## src/rtl/pipeline_sched_pkg.sv

```systemverilog
// Shared encodings for the pipeline scheduler: forwarding selects and FSM states.
package pipeline_sched_pkg;

    localparam logic [1:0] FWD_REG = 2'd0;
    localparam logic [1:0] FWD_EXE = 2'd1;
    localparam logic [1:0] FWD_MEM = 2'd2;

    typedef enum logic [1:0] {
        SCHED_RUN      = 2'd0,
        SCHED_INV_WAIT = 2'd1,
        SCHED_FLUSH    = 2'd2
    } sched_state_e;

endpackage

```

## src/rtl/pipeline_sched_fwd_unit.sv

```systemverilog
// Per-operand RAW match against EXE/MEM: forwarding select plus stall request.
module fwd_unit
    import pipeline_sched_pkg::*;
#(
    parameter int FWD_EN = 1
) (
    input  logic [4:0] src_addr,
    input  logic       src_used,
    input  logic [4:0] exe_wb_addr,
    input  logic       exe_wb_wen,
    input  logic       exe_mem_ren,
    input  logic [4:0] mem_wb_addr,
    input  logic       mem_wb_wen,
    output logic [1:0] fwd_sel,
    output logic       raw_hit
);

    logic exe_hit;
    logic mem_hit;

    always_comb begin
        exe_hit = src_used && exe_wb_wen && (exe_wb_addr != 5'd0) && (exe_wb_addr == src_addr);
        mem_hit = src_used && mem_wb_wen && (mem_wb_addr != 5'd0) && (mem_wb_addr == src_addr);
        fwd_sel = FWD_REG;
        raw_hit = 1'b0;
        if (FWD_EN != 0) begin
            // A load in EXE has no result yet; that case stalls instead of forwarding.
            if (exe_hit && !exe_mem_ren) begin
                fwd_sel = FWD_EXE;
            end else if (mem_hit) begin
                fwd_sel = FWD_MEM;
            end
            raw_hit = exe_hit && exe_mem_ren;
        end else begin
            raw_hit = exe_hit || mem_hit;
        end
    end

endmodule

```

## src/rtl/pipeline_sched.sv

```systemverilog
// Stage enable/bubble scheduler with forwarding, cache-invalidate wait and exception flush.
//   state          | meaning
//   SCHED_RUN      | normal issue; exception, stall, invalidate and hazard arbitration
//   SCHED_INV_WAIT | pipeline frozen until inv_done or timeout
//   SCHED_FLUSH    | bubbles into ID/EXE/MEM while the exception target is fetched
module pipeline_sched
    import pipeline_sched_pkg::*;
#(
    parameter int FWD_EN      = 1,
    parameter int INV_TIMEOUT = 255,
    parameter int FLUSH_CYC   = 2
) (
    input  logic       clk,
    input  logic       rst,
    input  logic [4:0] id_rs_addr,
    input  logic [4:0] id_rt_addr,
    input  logic       id_rs_used,
    input  logic       id_rt_used,
    input  logic [4:0] exe_wb_addr,
    input  logic       exe_wb_wen,
    input  logic       exe_mem_ren,
    input  logic [4:0] mem_wb_addr,
    input  logic       mem_wb_wen,
    input  logic       mem_inv_req,
    input  logic       inv_done,
    input  logic       ic_stall,
    input  logic       dc_stall,
    input  logic       exc_req,
    output logic       if_en,
    output logic       id_en,
    output logic       exe_en,
    output logic       mem_en,
    output logic       wb_en,
    output logic       id_rst,
    output logic       exe_rst,
    output logic       mem_rst,
    output logic [1:0] fwd_a,
    output logic [1:0] fwd_b,
    output logic       inv_start,
    output logic       inv_err,
    output logic       pc_exc_sel
);

    sched_state_e state_q, state_d;
    logic [7:0]   cnt_q, cnt_d;
    logic [4:0]   en_v;
    logic [2:0]   bub_v;
    logic [1:0]   fwd_a_sel, fwd_b_sel;
    logic         hit_a, hit_b;

    fwd_unit #(.FWD_EN(FWD_EN)) u_fwd_rs (
        .src_addr    (id_rs_addr),
        .src_used    (id_rs_used),
        .exe_wb_addr (exe_wb_addr),
        .exe_wb_wen  (exe_wb_wen),
        .exe_mem_ren (exe_mem_ren),
        .mem_wb_addr (mem_wb_addr),
        .mem_wb_wen  (mem_wb_wen),
        .fwd_sel     (fwd_a_sel),
        .raw_hit     (hit_a)
    );

    fwd_unit #(.FWD_EN(FWD_EN)) u_fwd_rt (
        .src_addr    (id_rt_addr),
        .src_used    (id_rt_used),
        .exe_wb_addr (exe_wb_addr),
        .exe_wb_wen  (exe_wb_wen),
        .exe_mem_ren (exe_mem_ren),
        .mem_wb_addr (mem_wb_addr),
        .mem_wb_wen  (mem_wb_wen),
        .fwd_sel     (fwd_b_sel),
        .raw_hit     (hit_b)
    );

    always_ff @(posedge clk) begin
        if (rst) begin
            state_q <= SCHED_RUN;
            cnt_q   <= 8'd0;
        end else begin
            state_q <= state_d;
            cnt_q   <= cnt_d;
        end
    end

    // en_v = {if, id, exe, mem, wb}; bub_v = {id, exe, mem}
    always_comb begin
        state_d    = state_q;
        cnt_d      = cnt_q;
        en_v       = 5'b00000;
        bub_v      = 3'b000;
        inv_start  = 1'b0;
        inv_err    = 1'b0;
        pc_exc_sel = 1'b0;
        if (rst) begin
            bub_v = 3'b111;
        end else begin
            case (state_q)
                SCHED_RUN: begin
                    if (exc_req) begin
                        pc_exc_sel = 1'b1;
                        en_v       = 5'b10001;
                        bub_v      = 3'b111;
                        state_d    = SCHED_FLUSH;
                        cnt_d      = 8'(FLUSH_CYC - 1);
                    end else if (ic_stall || dc_stall) begin
                        en_v = 5'b00000;
                    end else if (mem_inv_req) begin
                        inv_start = 1'b1;
                        state_d   = SCHED_INV_WAIT;
                        cnt_d     = 8'd0;
                    end else if (hit_a || hit_b) begin
                        en_v  = 5'b00111;
                        bub_v = 3'b010;
                    end else begin
                        en_v = 5'b11111;
                    end
                end
                SCHED_INV_WAIT: begin
                    cnt_d = cnt_q + 8'd1;
                    if (inv_done) begin
                        en_v    = 5'b11111;
                        state_d = SCHED_RUN;
                        cnt_d   = 8'd0;
                    end else if (cnt_q == 8'(INV_TIMEOUT)) begin
                        inv_err = 1'b1;
                        en_v    = 5'b11111;
                        state_d = SCHED_RUN;
                        cnt_d   = 8'd0;
                    end
                end
                SCHED_FLUSH: begin
                    en_v  = 5'b00001;
                    bub_v = 3'b111;
                    if (cnt_q == 8'd0) begin
                        state_d = SCHED_RUN;
                    end else begin
                        cnt_d = cnt_q - 8'd1;
                    end
                end
                default: begin
                    state_d = SCHED_RUN;
                    cnt_d   = 8'd0;
                end
            endcase
        end
    end

    assign {if_en, id_en, exe_en, mem_en, wb_en} = en_v;
    assign {id_rst, exe_rst, mem_rst}            = bub_v;
    assign fwd_a = rst ? FWD_REG : fwd_a_sel;
    assign fwd_b = rst ? FWD_REG : fwd_b_sel;

endmodule

```

## config.mk

```make
export PLATFORM = asap7
export DESIGN_NAME = pipeline_sched
export DESIGN_NICKNAME = d
export VERILOG_FILES = /design/src/rtl/pipeline_sched_pkg.sv /design/src/rtl/pipeline_sched_fwd_unit.sv /design/src/rtl/pipeline_sched.sv
export SDC_FILE = /design/constraint.sdc
export NUM_CORES = 1
export LEC_CHECK = 0
export ABC_AREA = 1
export BUFFER_PORTS_ARGS = -buffer_cell BUFx2_ASAP7_75t_R
export CORE_MARGIN = 2
export CORE_UTILIZATION = 42
export CORNER = BC
export DETAILED_ROUTE_END_ITERATION = 6
export PLACE_DENSITY = 0.68
export REMOVE_ABC_BUFFERS = 1
export SETUP_SLACK_MARGIN = 5.0
export SYNTH_ARGS = -nofsm -noshare
export SYNTH_HDL_FRONTEND = slang
export SYNTH_HIERARCHICAL = 1
export SYNTH_MINIMUM_KEEP_SIZE = 0
export SYNTH_SLANG_ARGS = --single-unit
```

## constraint.sdc

```tcl
# times in ps, capacitances in fF
create_clock -name clk -period 188 [get_ports clk]
set_input_delay 37.6 -clock clk [delete_from_list [all_inputs] [get_ports clk]]
set_output_delay 37.6 -clock clk [all_outputs]
set_load 0.5 [all_outputs]
```

; ---- After elaboration in Yosys (flattened, before gate mapping)
; Index checks and enable logic that the tools add are counted.
; Widths: inputs -> output; s select.
[op_classes]
n_addsub = 2
n_eq_ne = 12
n_mux = 46
n_reduce_logical = 25
[op_table]
columns = operator, n
row1 = $mux 8, 6
row2 = $mux 5, 7
row3 = $mux 2, 15
row4 = $pmux 8 s3, 1
row5 = $eq 5x5->1, 4
row6 = $logic_and 1x1->1, 16
row7 = $pmux 5 s3, 1
row8 = $mux 1, 12
row9 = $reduce_bool 5->1, 2
row10 = $ne 3x3->1 const B, 3
row11 = $add 8x1->8 const B, 1
row12 = $eq 8x8->1 const B, 1
row13 = $logic_not 8->1, 1
row14 = $sub 8x1->8 const B, 1
row15 = $mux 3, 2
row16 = $pmux 2 s3, 1
row17 = $pmux 3 s2, 1
row18 = $ne 2x2->1 const B, 2
row19 = $reduce_and 4->1, 1
row20 = $reduce_and 3->1, 1
row21 = $eq 2x1->1 const B, 1
row22 = $eq 2x2->1 const B, 1
row23 = $logic_not 2->1, 1
row24 = $logic_or 1x1->1, 2
row25 = $logic_not 1->1, 1
[word_totals]
register_bits = 10
in_bits = 32
output_inout_bits = 15
word_cells = 87

; ---- Longest topological paths before layout
; Gate-level depths: netlist of the first run.
[depth]
ltp_word = 11
mapped_depth = 9
ltp_nobuf = 9

; ---- By module
; The synthesis of the first run kept the hierarchy.
[by_module_without_submodules]
columns = mod, instances, cells_per_inst, area_each_um2, seq_area_each_um2
row1 = pipeline_sched, 1, 139, 14.726, 2.916
row2 = fwd_unit, 2, 34, 3.660, 0.000

; ---- Least setup slack after synthesis of the first run
; No wires, ideal clock.
[synth_path]
kind = register -> output
startpoint = reg cnt_q[6]
endpoint = out mem_en
t_arrival_ps = 151.2
t_required_ps = 150.4
path_slack_ps = -0.8
stages_incl_launch_ff = 7
path_buffers = 1
path_cell_list = DFFHQNx1 INVx1 AND4x1 AO21x1 NAND2x1 AOI21x1 BUFx2
[synth_via]
elab_chain_len = 5
[synth_lines]
columns = element, line
row1 = "start, declared", pipeline_sched.sv:45  ; logic [7:0] cnt_q, cnt_d;
row2 = "start signal, assigned", pipeline_sched.sv:81  ; cnt_q <= cnt_d;
row3 = $eq 8x8->1, pipeline_sched.sv:124  ; end else if (cnt_q == 8'(INV_TIMEOUT)) begin
row4 = $mux 5, pipeline_sched.sv:124
row5 = $mux 5, pipeline_sched.sv:120  ; if (inv_done) begin
row6 = $pmux 5 s3, pipeline_sched.sv:97  ; case (state_q)
row7 = $mux 5, pipeline_sched.sv:94  ; if (rst) begin
row8 = "end, declared", pipeline_sched.sv:32  ; output logic mem_en,
; Every way passes these cells.

; ---- Worst setup path after layout of the first run
[layout_path]
startpoint = reg state_q[1]
endpoint = out if_en
[layout_via]
elab_chain_len = 3
word_cells_on_any_way = 5
cone_classes = 2 x eq/ne / 2 x mux / 1 x reduce/logical
[layout_lines]
columns = element, line
row1 = "start, declared", pipeline_sched.sv:44  ; sched_state_e state_q, state_d;
row2 = "start signal, assigned", pipeline_sched.sv:80  ; state_q <= state_d;
row3 = $eq 2x2->1 (tied with other cells), pipeline_sched.sv:97
row4 = $pmux 5 s3 (*), pipeline_sched.sv:97
row5 = $mux 5 (*), pipeline_sched.sv:94
row6 = "end, declared", pipeline_sched.sv:29  ; output logic if_en,
; Every way passes the cells marked *; elsewhere a longest branch is shown, timed or not.

==> results of run 1 <==
logic make-up (layout without fill, tap and decap cells):
kind of cell              Yosys count  after routing  share of synthesized area
DFF                                10             10                      0.132
and+or+nand+nor                    95             95                      0.403
AOI/OAI and AO/OA                  48             48                      0.233
xor gates and xnor gates           20             20                      0.151
buffers and inverters              34            120                     0.0807
per-stage QoR:
stage,area (um^2),cells,hold WS (ps)
after floorplan,21.5,201,32.3
after global placement,29.0,329,55.2
after detailed placement,29.0,329,56.3
after CTS,31.9,340,33.9
after global routing,33.2,345,34.4
final,33.2,345,34.5
cell usage in the layout (no fill, tap or decap):
master,netlist,final
AND2x2,16,14
AND2x4,0,2
AND3x1,7,7
AND4x1,2,2
AO21x1,14,13
AO21x2,2,3
AOI21x1,20,20
AOI22x1,2,2
BUFx12f,0,6
BUFx2,3,24
BUFx3,1,46
BUFx4f,0,1
BUFx6f,1,15
DFFHQNx1,10,10
INVx1,28,25
INVx2,0,3
NAND2x1,37,31
NAND2x2,1,7
NAND3x2,1,1
NOR2x1,26,25
NOR2x2,1,2
NOR3x1,3,3
OA21x2,5,5
OAI21x1,5,5
OR2x2,1,1
XNOR2x2,8,8
XOR2x1,8,8
XOR2x2,4,4
sequential cells by signal (all words and copies together) (netlist names):
name,cells
cnt_q,8
state_q,2
area by class of cell:
cell class / count / area share
Clock buffer: 3 / 0.00658
Inverter: 28 / 0.0382
Multi-Input combinational cell: 163 / 0.538
Sequential cell: 10 / 0.0877
Tap cell: 52 / 0.0456
Timing Repair Buffer: 89 / 0.284
critical path, cell delays in order, from the launching register on:
cell      delay, ps
DFFHQNx1         45
AND3x1           23
AND3x1           21
INVx1            10
OA21x2           20
AOI21x1          10
BUFx3            14
worst min path at each step:
stage,from,to,slack (ps),cells after the start
after floorplan,rst,cnt_q[0],32,1
after global placement,cnt_q[1],cnt_q[1],55,2
after detailed placement,cnt_q[1],cnt_q[1],56,2
after CTS,rst,cnt_q[0],34,3
after global routing,rst,cnt_q[0],34,3
final,rst,cnt_q[0],34,3
power groups by stage:
stage | clock network [mW] | registers (mW) | logic [mW]
2_1_floorplan | 0 | 0.107 | 0.164
3_5_place_dp | 0 | 0.104 | 0.245
4_1_cts | 0.0530 | 0.0986 | 0.273
5_1_grt | 0.0559 | 0.0989 | 0.318
6_report | 0.0526 | 0.0985 | 0.305
3_3_place_gp | 0 | 0.104 | 0.244
metal layers:
metal / vias to the layer above / share of wire / wire length [um]
M1: 814 / - / -
M2: 976 / 0.35 / 185
M3: 103 / 0.45 / 236
M4: 29 / 0.13 / 66
M5: 0 / 0.065 / 34
M6: 0 / 0 / 0
M7: - / 0 / 0
repair_timing:
| action | 4_1_cts | 5_1_grt |
|---|---|---|
| endpoints found under the setup margin | 12 | 24 |
| pin swaps | 35 | 21 |
| gates resized for setup | 61 | 17 |
| endpoints found under the hold margin | 0 | 0 |
| setup buffers | 9 | 7 |
==> summary.txt, run 1 <==
Final Power: 0.456 mW
Layout Utilization: 0.659
status: complete, but fails checks
Critical Path Sink: if_en
global route hottest layer: M2
sw frac: 0.403
CTS HTree Levels: 1
Rel. slew slack: 0.847
RR Endpoint: cnt_q[5]
post-synth top area cell: NAND2x1
Antenna Cells: 0
FF+latch area: 2.92 um^2
largest cells by area after synthesis: NAND2x1, DFFHQNx1, AOI21x1
max-slew violations: 0
post-route minimum period: 212 ps
M4 usage: 0.0301
GRT Overall Usage: 0.0522
critical path launch point: state_q[1]
CTS tree: built
DRT Pass-1 Iters: 2
drt wl/cell: 1.52 um
CP arrival: 175 ps
share of layout cells above drive strength 1: 0.485
clk buf depth: 2
largest net degree at the start of global routing: 11
GPL Wtd Cong: 0.562
PortBufs: 46
residual DRC count: 0
DR vias: 1922
Distinct cells, synth: 25
failing checks: negative setup slack
Worst setup SP type: flip-flop
clock sinks: 10
synthesized area: 22.0 um^2
share of the synthesized area in the top cell type: 0.147
Synth async-reset ratio: 0
Post-CTS Hold Fix Bufs: 0
Final Cycle Share: 1.13
vias in the first global route: 1909
Mean Syn Cell Area: 0.106 um^2
Fillers: 291
CTS buffer count: 3
Hold Vio Cnt, Final: 0
Max IR drop VDD: 0.00419 V
clk root buf: BUFx2
Die Area: 126 um^2
worst-margin pin slew: 48.9 ps
Hold/Removal Path Class: input port to flip-flop
post-synthesis cell count: 207
Crit Path Max Fanout: 4
first-pass GRT wire length: 859 um
GR Layer Usage M3: 0.102
Detail Route Antenna Nets: 0
NumNets Final: 327
worst-skew pair later-pin latency: 30 ps
worst r2r src: cnt_q[0]
DR vias/cell: 5.57
max-cap viol count: 0
Top-Level Pins: 47
Max Clock Freq: 4710 MHz
# setup viols final: 10
DP HPWL: 439 um
Layout area overhead: 50.8%
WL final: 523 um
Reg2Reg Setup Slack: 4 ps
Required @ worst endpoint: 150 ps
RSZ-0062 raised after global routing: yes
1st-iter DRT viols: 32
clock share of power: 0.115
GRT overflow: 0
Multi-input gate area: 17.9 um^2
CTS clock-pin slew for the worst setup and hold paths: 16 ps
clock skew: 1.38 ps
Post-synth top cells: NAND2x1, INVx1, NOR2x1
Pwr per Cell Area: 13700 nW/um^2
Die Y: 11.2 um
sequential share of power: 0.216
Lkg Pwr: 24.4 nW
P_int: 0.273 mW
switching power: 0.184 mW
most frequent cell after synthesis: NAND2x1
Final TNS setup: -137 ps
core area: 50.4 um^2
post-synthesis sequential area ratio: 0.132
most used flip-flop cell after synthesis: DFFHQNx1
Logic pwr share: 0.669
yosys warns: 34
Yosys reg bits: 10
pre-CTS setup slack: -38.2 ps
row count: 26
WS Path Type: flip-flop to output port
CP Capture Type: output port
FF-to-FF path depth: 9
final setup margin: -24.2 ps
die width: 11.2 um
initial core utilization: 0.437
grt M2 use: 0.103
Power figures use the tool's default switching activity.
==> inputs of run 2 (changes only) <==
==> constraint.sdc (replaced) <==
# times in ps, capacitances in fF
create_clock -name clk -period 188 [get_ports clk]
set_input_delay 9.4 -clock clk [delete_from_list [all_inputs] [get_ports clk]]
set_output_delay 9.4 -clock clk [all_outputs]
set_load 0.5 [all_outputs]
==> run 2 against run 1 <==
The flow still finishes with violations (negative setup slack). Hold slack worse by 25 ps. Fmax rose by 12%. Sequential power is 0.5% higher. Clock skew is essentially flat. Final cell count fell by 4.6%. Via count fell by 4.9%. Sequential cell count unchanged. Final area decreased by 12%. Highest routed layer unchanged.
==> summary.txt, run 2 (synthesis gave the netlist of run 1 again) <==
status: complete, but fails checks
failing checks: negative setup slack
clock skew: 1.41 ps (+0.0308 ps)
Max Clock Freq: 5290 MHz (+12%)
Largest Register: cnt_q
WL M2: 191 um (+3.2%)
die width: 11.2 um (unchanged)
Worst setup SP type: flip-flop
WL final: 491 um (-6.1%)
final setup margin: -0.933 ps (+23.2 ps)
Layout area overhead: 32.1%
Final Cycle Share: 1.00 (-0.124)
WS Path Type: flip-flop to output port
Final TNS setup: -0.933 ps (+137 ps)
CTS tree: built
fin area: 29.1 um^2 (-12%)
Die Area: 126 um^2 (unchanged)
NumNets Final: 310 (-5.2%)
Slowest-stage cell, CP: DFFHQNx1
GRT overflow: 0 (unchanged)
max-cap viol count: 0 (unchanged)
Hold/Removal Path Class: input port to flip-flop
Hold Vio Cnt, Final: 0 (unchanged)
slowest stage delay, CP: 41 ps (-4 ps)
Layout Utilization: 0.578 (-0.0815)
CTS HTree Levels: 1 (unchanged)
drt wl/cell: 1.49 um (-1.6%)
post-route minimum period: 189 ps (-23.2 ps)
Die Y: 11.2 um (unchanged)
non-filler cells, final: 329 (-4.6%)
CP delay by family, top: simple AND/OR/NAND/NOR gates
worst-skew pair later-pin latency: 30 ps (about the same)
M4 WL: 50 um (-24%)
clock sinks: 10 (unchanged)
crit-path cells: NOR2x1 -> AND3x2 -> AO21x1 -> NAND2x1 -> OA21x2 -> AOI21x1 -> BUFx3
CTS clock-pin slew for the worst setup and hold paths: 15 ps (about the same)
vias in the first global route: 1776 (-7.0%)
Largest regs: cnt_q (8), state_q (2)
DR top layer: M5
share of layout cells above drive strength 1: 0.437 (-0.0478)
Final Power: 0.419 mW (-8.1%)
clk buf depth: 2 (unchanged)
# setup viols final: 1 (-9)
Lkg Pwr: 19.8 nW (-19%)
worst-margin pin slew: 69.1 ps (+20.2 ps)
GRT Overall Usage: 0.0483 (-0.00395)
DRT Pass-1 Iters: 3 (+1)
WL M3: 220 um (-6.8%)
Crit Path Max Fanout: 4 (unchanged)
core area: 50.4 um^2 (unchanged)
row count: 26 (unchanged)
Top-Level Pins: 47 (unchanged)
Pwr per Cell Area: 14400 nW/um^2 (+4.9%)
initial core utilization: 0.437 (unchanged)
worst r2r src: cnt_q[3]
residual DRC count: 0 (unchanged)
critical path launch point: cnt_q[0]
Antenna Cells: 0 (unchanged)
pre-CTS setup slack: 6.51 ps (+44.8 ps)
RSZ-0062 raised after global routing: yes
Rel. slew slack: 0.784 (-0.0631)
Required @ worst endpoint: 179 ps (+28 ps)
max reg flops: 8 (unchanged)
1st-iter DRT viols: 19 (-41%)
CP Buf/Inv Count: 1 (-1)
DR vias: 1828 (-4.9%)
DP HPWL: 430 um (-2.1%)
CP Capture Type: output port
clk root buf: BUFx2
placed cell area: 27.5 um^2 (-5.1%)
first-pass GRT wire length: 806 um (-6.2%)
largest net degree at the start of global routing: 13 (+2)
GPL Wtd Cong: 0.537 (-4.5%)
PortBufs: 46 (unchanged)
commonest cells after routing, fill and taps aside: BUFx2, NAND2x1, BUFx3, NOR2x1, INVx1
CP arrival: 180 ps (+5 ps)
Max IR drop VDD: 0.00371 V (-12%)
Fin Hold WS: 9.02 ps (-25.5 ps)
min-delay src: mem_inv_req
Post-Place Cells: 312 (-5.2%)
DR vias/cell: 5.56 (-0.27%)
max-slew violations: 0 (unchanged)
most common cell after layout, fill and taps aside: BUFx2
CTS buffer count: 3 (unchanged)
Detail Route Antenna Nets: 0 (unchanged)
## run 2: power breakdown
group	switching [mW]	leakage [nW]	internal [mW]
clock network	0.0302	0.217	0.0342
logic	0.134	18.0	0.122
registers	0.00550	1.68	0.0935
## run 2: cell type report
class | count | area (um^2)
fill | 298 | 21.3
multi-input combinational | 163 | 17.4
timing repair buffer | 72 | 5.66
sequential | 10 | 2.93
tap | 52 | 1.52
inverter | 28 | 1.27
clock buffer | 4 | 0.335
## run 2: repair_timing
item,CTS,global route
setup buffers,7,5
pin swaps,2,2
hold buffers,1,0
setup endpoints to repair,6,15
endpoints found under the hold margin,5,0
resized for setup,8,1
## run 2: routing by layer
metal	vias to the layer above	track usage
M1	780	-
M2	945	0.101
M3	78	0.0910
M4	25	0.0257
M5	0	0.0185
M6	0	0
M7	-	0
## run 2: worst paths after layout
check,endpoint,slack [ps],depth (start not counted)
setup / recovery,if_en,-0.9,7
hold / removal,state_q[0],9,3
setup reg to reg,cnt_q[7],11,9
hold reg to reg,cnt_q[1],62,3
## run 2: tightest hold or removal path: stages
cell	delay, ps
BUFx2	13
AND3x1	13
OA21x2	16
==> inputs of run 3 (changes only) <==
--- a/config.mk
+++ b/config.mk
@@ -16,6 +16,4 @@
 export SETUP_SLACK_MARGIN = 5.0
 export SYNTH_ARGS = -nofsm -noshare
 export SYNTH_HDL_FRONTEND = slang
-export SYNTH_HIERARCHICAL = 1
-export SYNTH_MINIMUM_KEEP_SIZE = 0
 export SYNTH_SLANG_ARGS = --single-unit
==> run 3 against run 2 <==
The run still ends with negative setup slack unresolved. Worst setup slack lost 20 ps. Clock skew up 0.76 ps. Largest power group unchanged. Wire length rose by 2.9%. Critical path type unchanged. Synthesized area shrank 6.0%. Final area unchanged. Utilization grew 4.2 points. Highest routed layer unchanged.
==> summary.txt, run 3 <==
DR vias/cell: 5.81 (+4.6%)
share of the synthesized area in the top cell type: 0.141 (-0.00618)
DRT Pass-1 Iters: 2 (-1)
WL M3: 228 um (+3.6%)
Final Power: 0.467 mW (+11%)
GPL Wtd Cong: 0.538 (+0.24%)
M4 WL: 55 um (+10%)
Top-Level Pins: 47 (unchanged)
Worst setup SP type: flip-flop
commonest cells after routing, fill and taps aside: BUFx2, BUFx3, INVx1, NAND2x1, NOR2x1
Die Y: 11.0 um (-1.9%)
final setup margin: -21.2 ps (-20.3 ps)
Required @ worst endpoint: 179 ps (about the same)
worst-margin pin slew: 34.4 ps (-34.7 ps)
NumNets Final: 299 (-3.5%)
Antenna Cells: 0 (unchanged)
DR vias: 1836 (+0.44%)
Mean Syn Cell Area: 0.111 um^2 (+4.7%)
WL M2: 180 um (-5.8%)
clk buf depth: 2 (unchanged)
Largest regs: cnt_q (8), state_q (2)
Hold Vio Cnt, Final: 0 (unchanged)
Max IR drop VDD: 0.00333 V (-10%)
max-slew violations: 0 (unchanged)
vias in the first global route: 1757 (-1.1%)
Detail Route Antenna Nets: 0 (unchanged)
yosys warns: 1 (-97%)
WL final: 505 um (+2.9%)
post-synthesis sequential area ratio: 0.141 (+0.00837)
crit-path cells: NOR2x2 -> NAND2x2 -> NOR2x2 -> INVx2 -> NOR2x2 -> OA21x2 -> INVx2 -> AOI21x1 -> OAI21x1 -> NAND2x1 -> BUFx3
largest cells by area after synthesis: DFFHQNx1, XNOR2x2, NOR2x1
Synth async-reset ratio: 0 (unchanged)
most used flip-flop cell after synthesis: DFFHQNx1
CP Buf/Inv Count: 3 (+2)
CTS clock-pin slew for the worst setup and hold paths: 16 ps (about the same)
first-pass GRT wire length: 813 um (+0.87%)
Fin Hold WS: 8.41 ps (-0.613 ps)
CP delay by family, top: simple AND/OR/NAND/NOR gates
failing checks: negative setup slack
CP arrival: 200 ps (+20 ps)
RSZ-0062 raised after global routing: yes
row count: 25 (-3.8%)
Layout area overhead: 40.5%
Critical Path Most Common Cell: NOR2x2
# setup viols final: 12 (+11)
largest net degree at the start of global routing: 12 (-1)
GRT Overall Usage: 0.0510 (+0.00271)
GRT overflow: 0 (unchanged)
die width: 11.0 um (-1.9%)
Lkg Pwr: 20.6 nW (+3.7%)
synthesized area: 20.7 um^2 (-6.0%)
drt wl/cell: 1.60 um (+7.1%)
Yosys reg bits: 10 (unchanged)
core area: 47.0 um^2 (-6.7%)
Max Clock Freq: 4780 MHz (-9.7%)
Pwr per Cell Area: 16000 nW/um^2 (+11%)
Largest Register: cnt_q
clock sinks: 10 (unchanged)
1st-iter DRT viols: 18 (-1)
post-route minimum period: 209 ps (+20.3 ps)
Rel. slew slack: 0.893 (+0.108)
post-synthesis cell count: 186 (-10%)
Die Area: 122 um^2 (-3.9%)
Distinct cells, synth: 36 (+44%)
CTS HTree Levels: 1 (unchanged)
residual DRC count: 0 (unchanged)
most common cell after layout, fill and taps aside: BUFx2
fin area: 29.1 um^2 (unchanged)
clock skew: 2.17 ps (+0.757 ps)
clk root buf: BUFx2
Hold/Removal Path Class: input port to flip-flop
max reg flops: 8 (unchanged)
max-cap viol count: 0 (unchanged)
CTS buffer count: 3 (unchanged)
worst-skew pair later-pin latency: 31 ps (about the same)
initial core utilization: 0.441 (+0.00370)
Slowest-stage cell, CP: DFFHQNx2
share of layout cells above drive strength 1: 0.556 (+0.120)
CP Capture Type: output port
Post-synth top cells: INVx1, NOR2x1, NAND2x1
DP HPWL: 438 um (+1.8%)
most frequent cell after synthesis: INVx1
WS Path Type: flip-flop to output port
Final Cycle Share: 1.11 (+0.108)
post-synth top area cell: DFFHQNx1
CTS tree: built
placed cell area: 26.7 um^2 (-3.0%)
PortBufs: 46 (unchanged)
Crit Path Max Fanout: 3 (-1)
status: complete, but fails checks
slowest stage delay, CP: 47 ps (+7 ps)
==> run 3: changes by cell type after synthesis, sizes merged, moves of 6 or more <==
cell   change
NOR2       -6
AOI21      -9
NAND2     -20
AO21       -7
XOR2       -6
==> run 3: through the flow <==
| stage | setup TNS (ps) | utilization | instances | setup slack [ps] |
|---|---|---|---|---|
| after CTS | -120 | 0.598 | 307 | -23.6 |
| after detailed placement | -39.5 | 0.567 | 294 | -6.16 |
| after floorplan | -102 | - | 180 | -24.5 |
| after global routing | -207 | 0.620 | 316 | -31.6 |
| after global placement | -16.6 | 0.567 | 294 | -3.65 |
| final | -102 | 0.620 | 316 | -21.2 |
==> run 3: final cells by class <==
| cell class | count | area (um^2) |
|---|---|---|
| clock buffer | 4 | 0.335 |
| fill | 271 | 17.9 |
| inverter | 31 | 1.56 |
| multi-input combinational | 139 | 16.0 |
| sequential | 10 | 2.95 |
| tap | 50 | 1.46 |
| timing repair buffer | 82 | 6.81 |
==> run 3: layer usage <==
metal | track usage | share of wire
M7 | 0 | 0
M6 | 0 | 0
M5 | 0.0255 | 0.079
M4 | 0.0225 | 0.11
M3 | 0.0967 | 0.45
M2 | 0.104 | 0.36
==> run 3: worst paths after layout <==
kind | from | endpoint | slack, ps | depth (start not counted)
min | rst | cnt_q[7] | 8 | 3
max | cnt_q[1] | if_en | -21 | 11
max reg2reg | cnt_q[1] | cnt_q[1] | -3 | 11
min reg2reg | cnt_q[3] | cnt_q[3] | 65 | 4
==> run 3: repair_timing <==
item / 4_1_cts / 5_1_grt
endpoints found under the setup margin: 18 / 17
setup buffers: 8 / 9
pin swaps: 5 / 7
gates resized for setup: 12 / 5
hold buffers: 1 / 0
cloned: 0 / 0
hold endpoints to repair: 6 / 0
==> run 3: kinds of logic after synthesis <==
family,share of synthesized area
compound gates,0.248
xor+xnor,0.132
buf+inv,0.103
flops,0.141
simple gates,0.376
==> run 3: where the power goes <==
part / switching, mW / internal, mW / total (mW)
Sequential: 0.00716 / 0.0957 / 0.103
Clock: 0.0312 / 0.0342 / 0.0654
Combinational: 0.144 / 0.155 / 0.299
Total: 0.182 / 0.285 / 0.467
==> run 3: tightest hold or removal path, stage by stage <==
cell	delay [ps]
BUFx2	13
BUFx2	21
AOI21x1	8
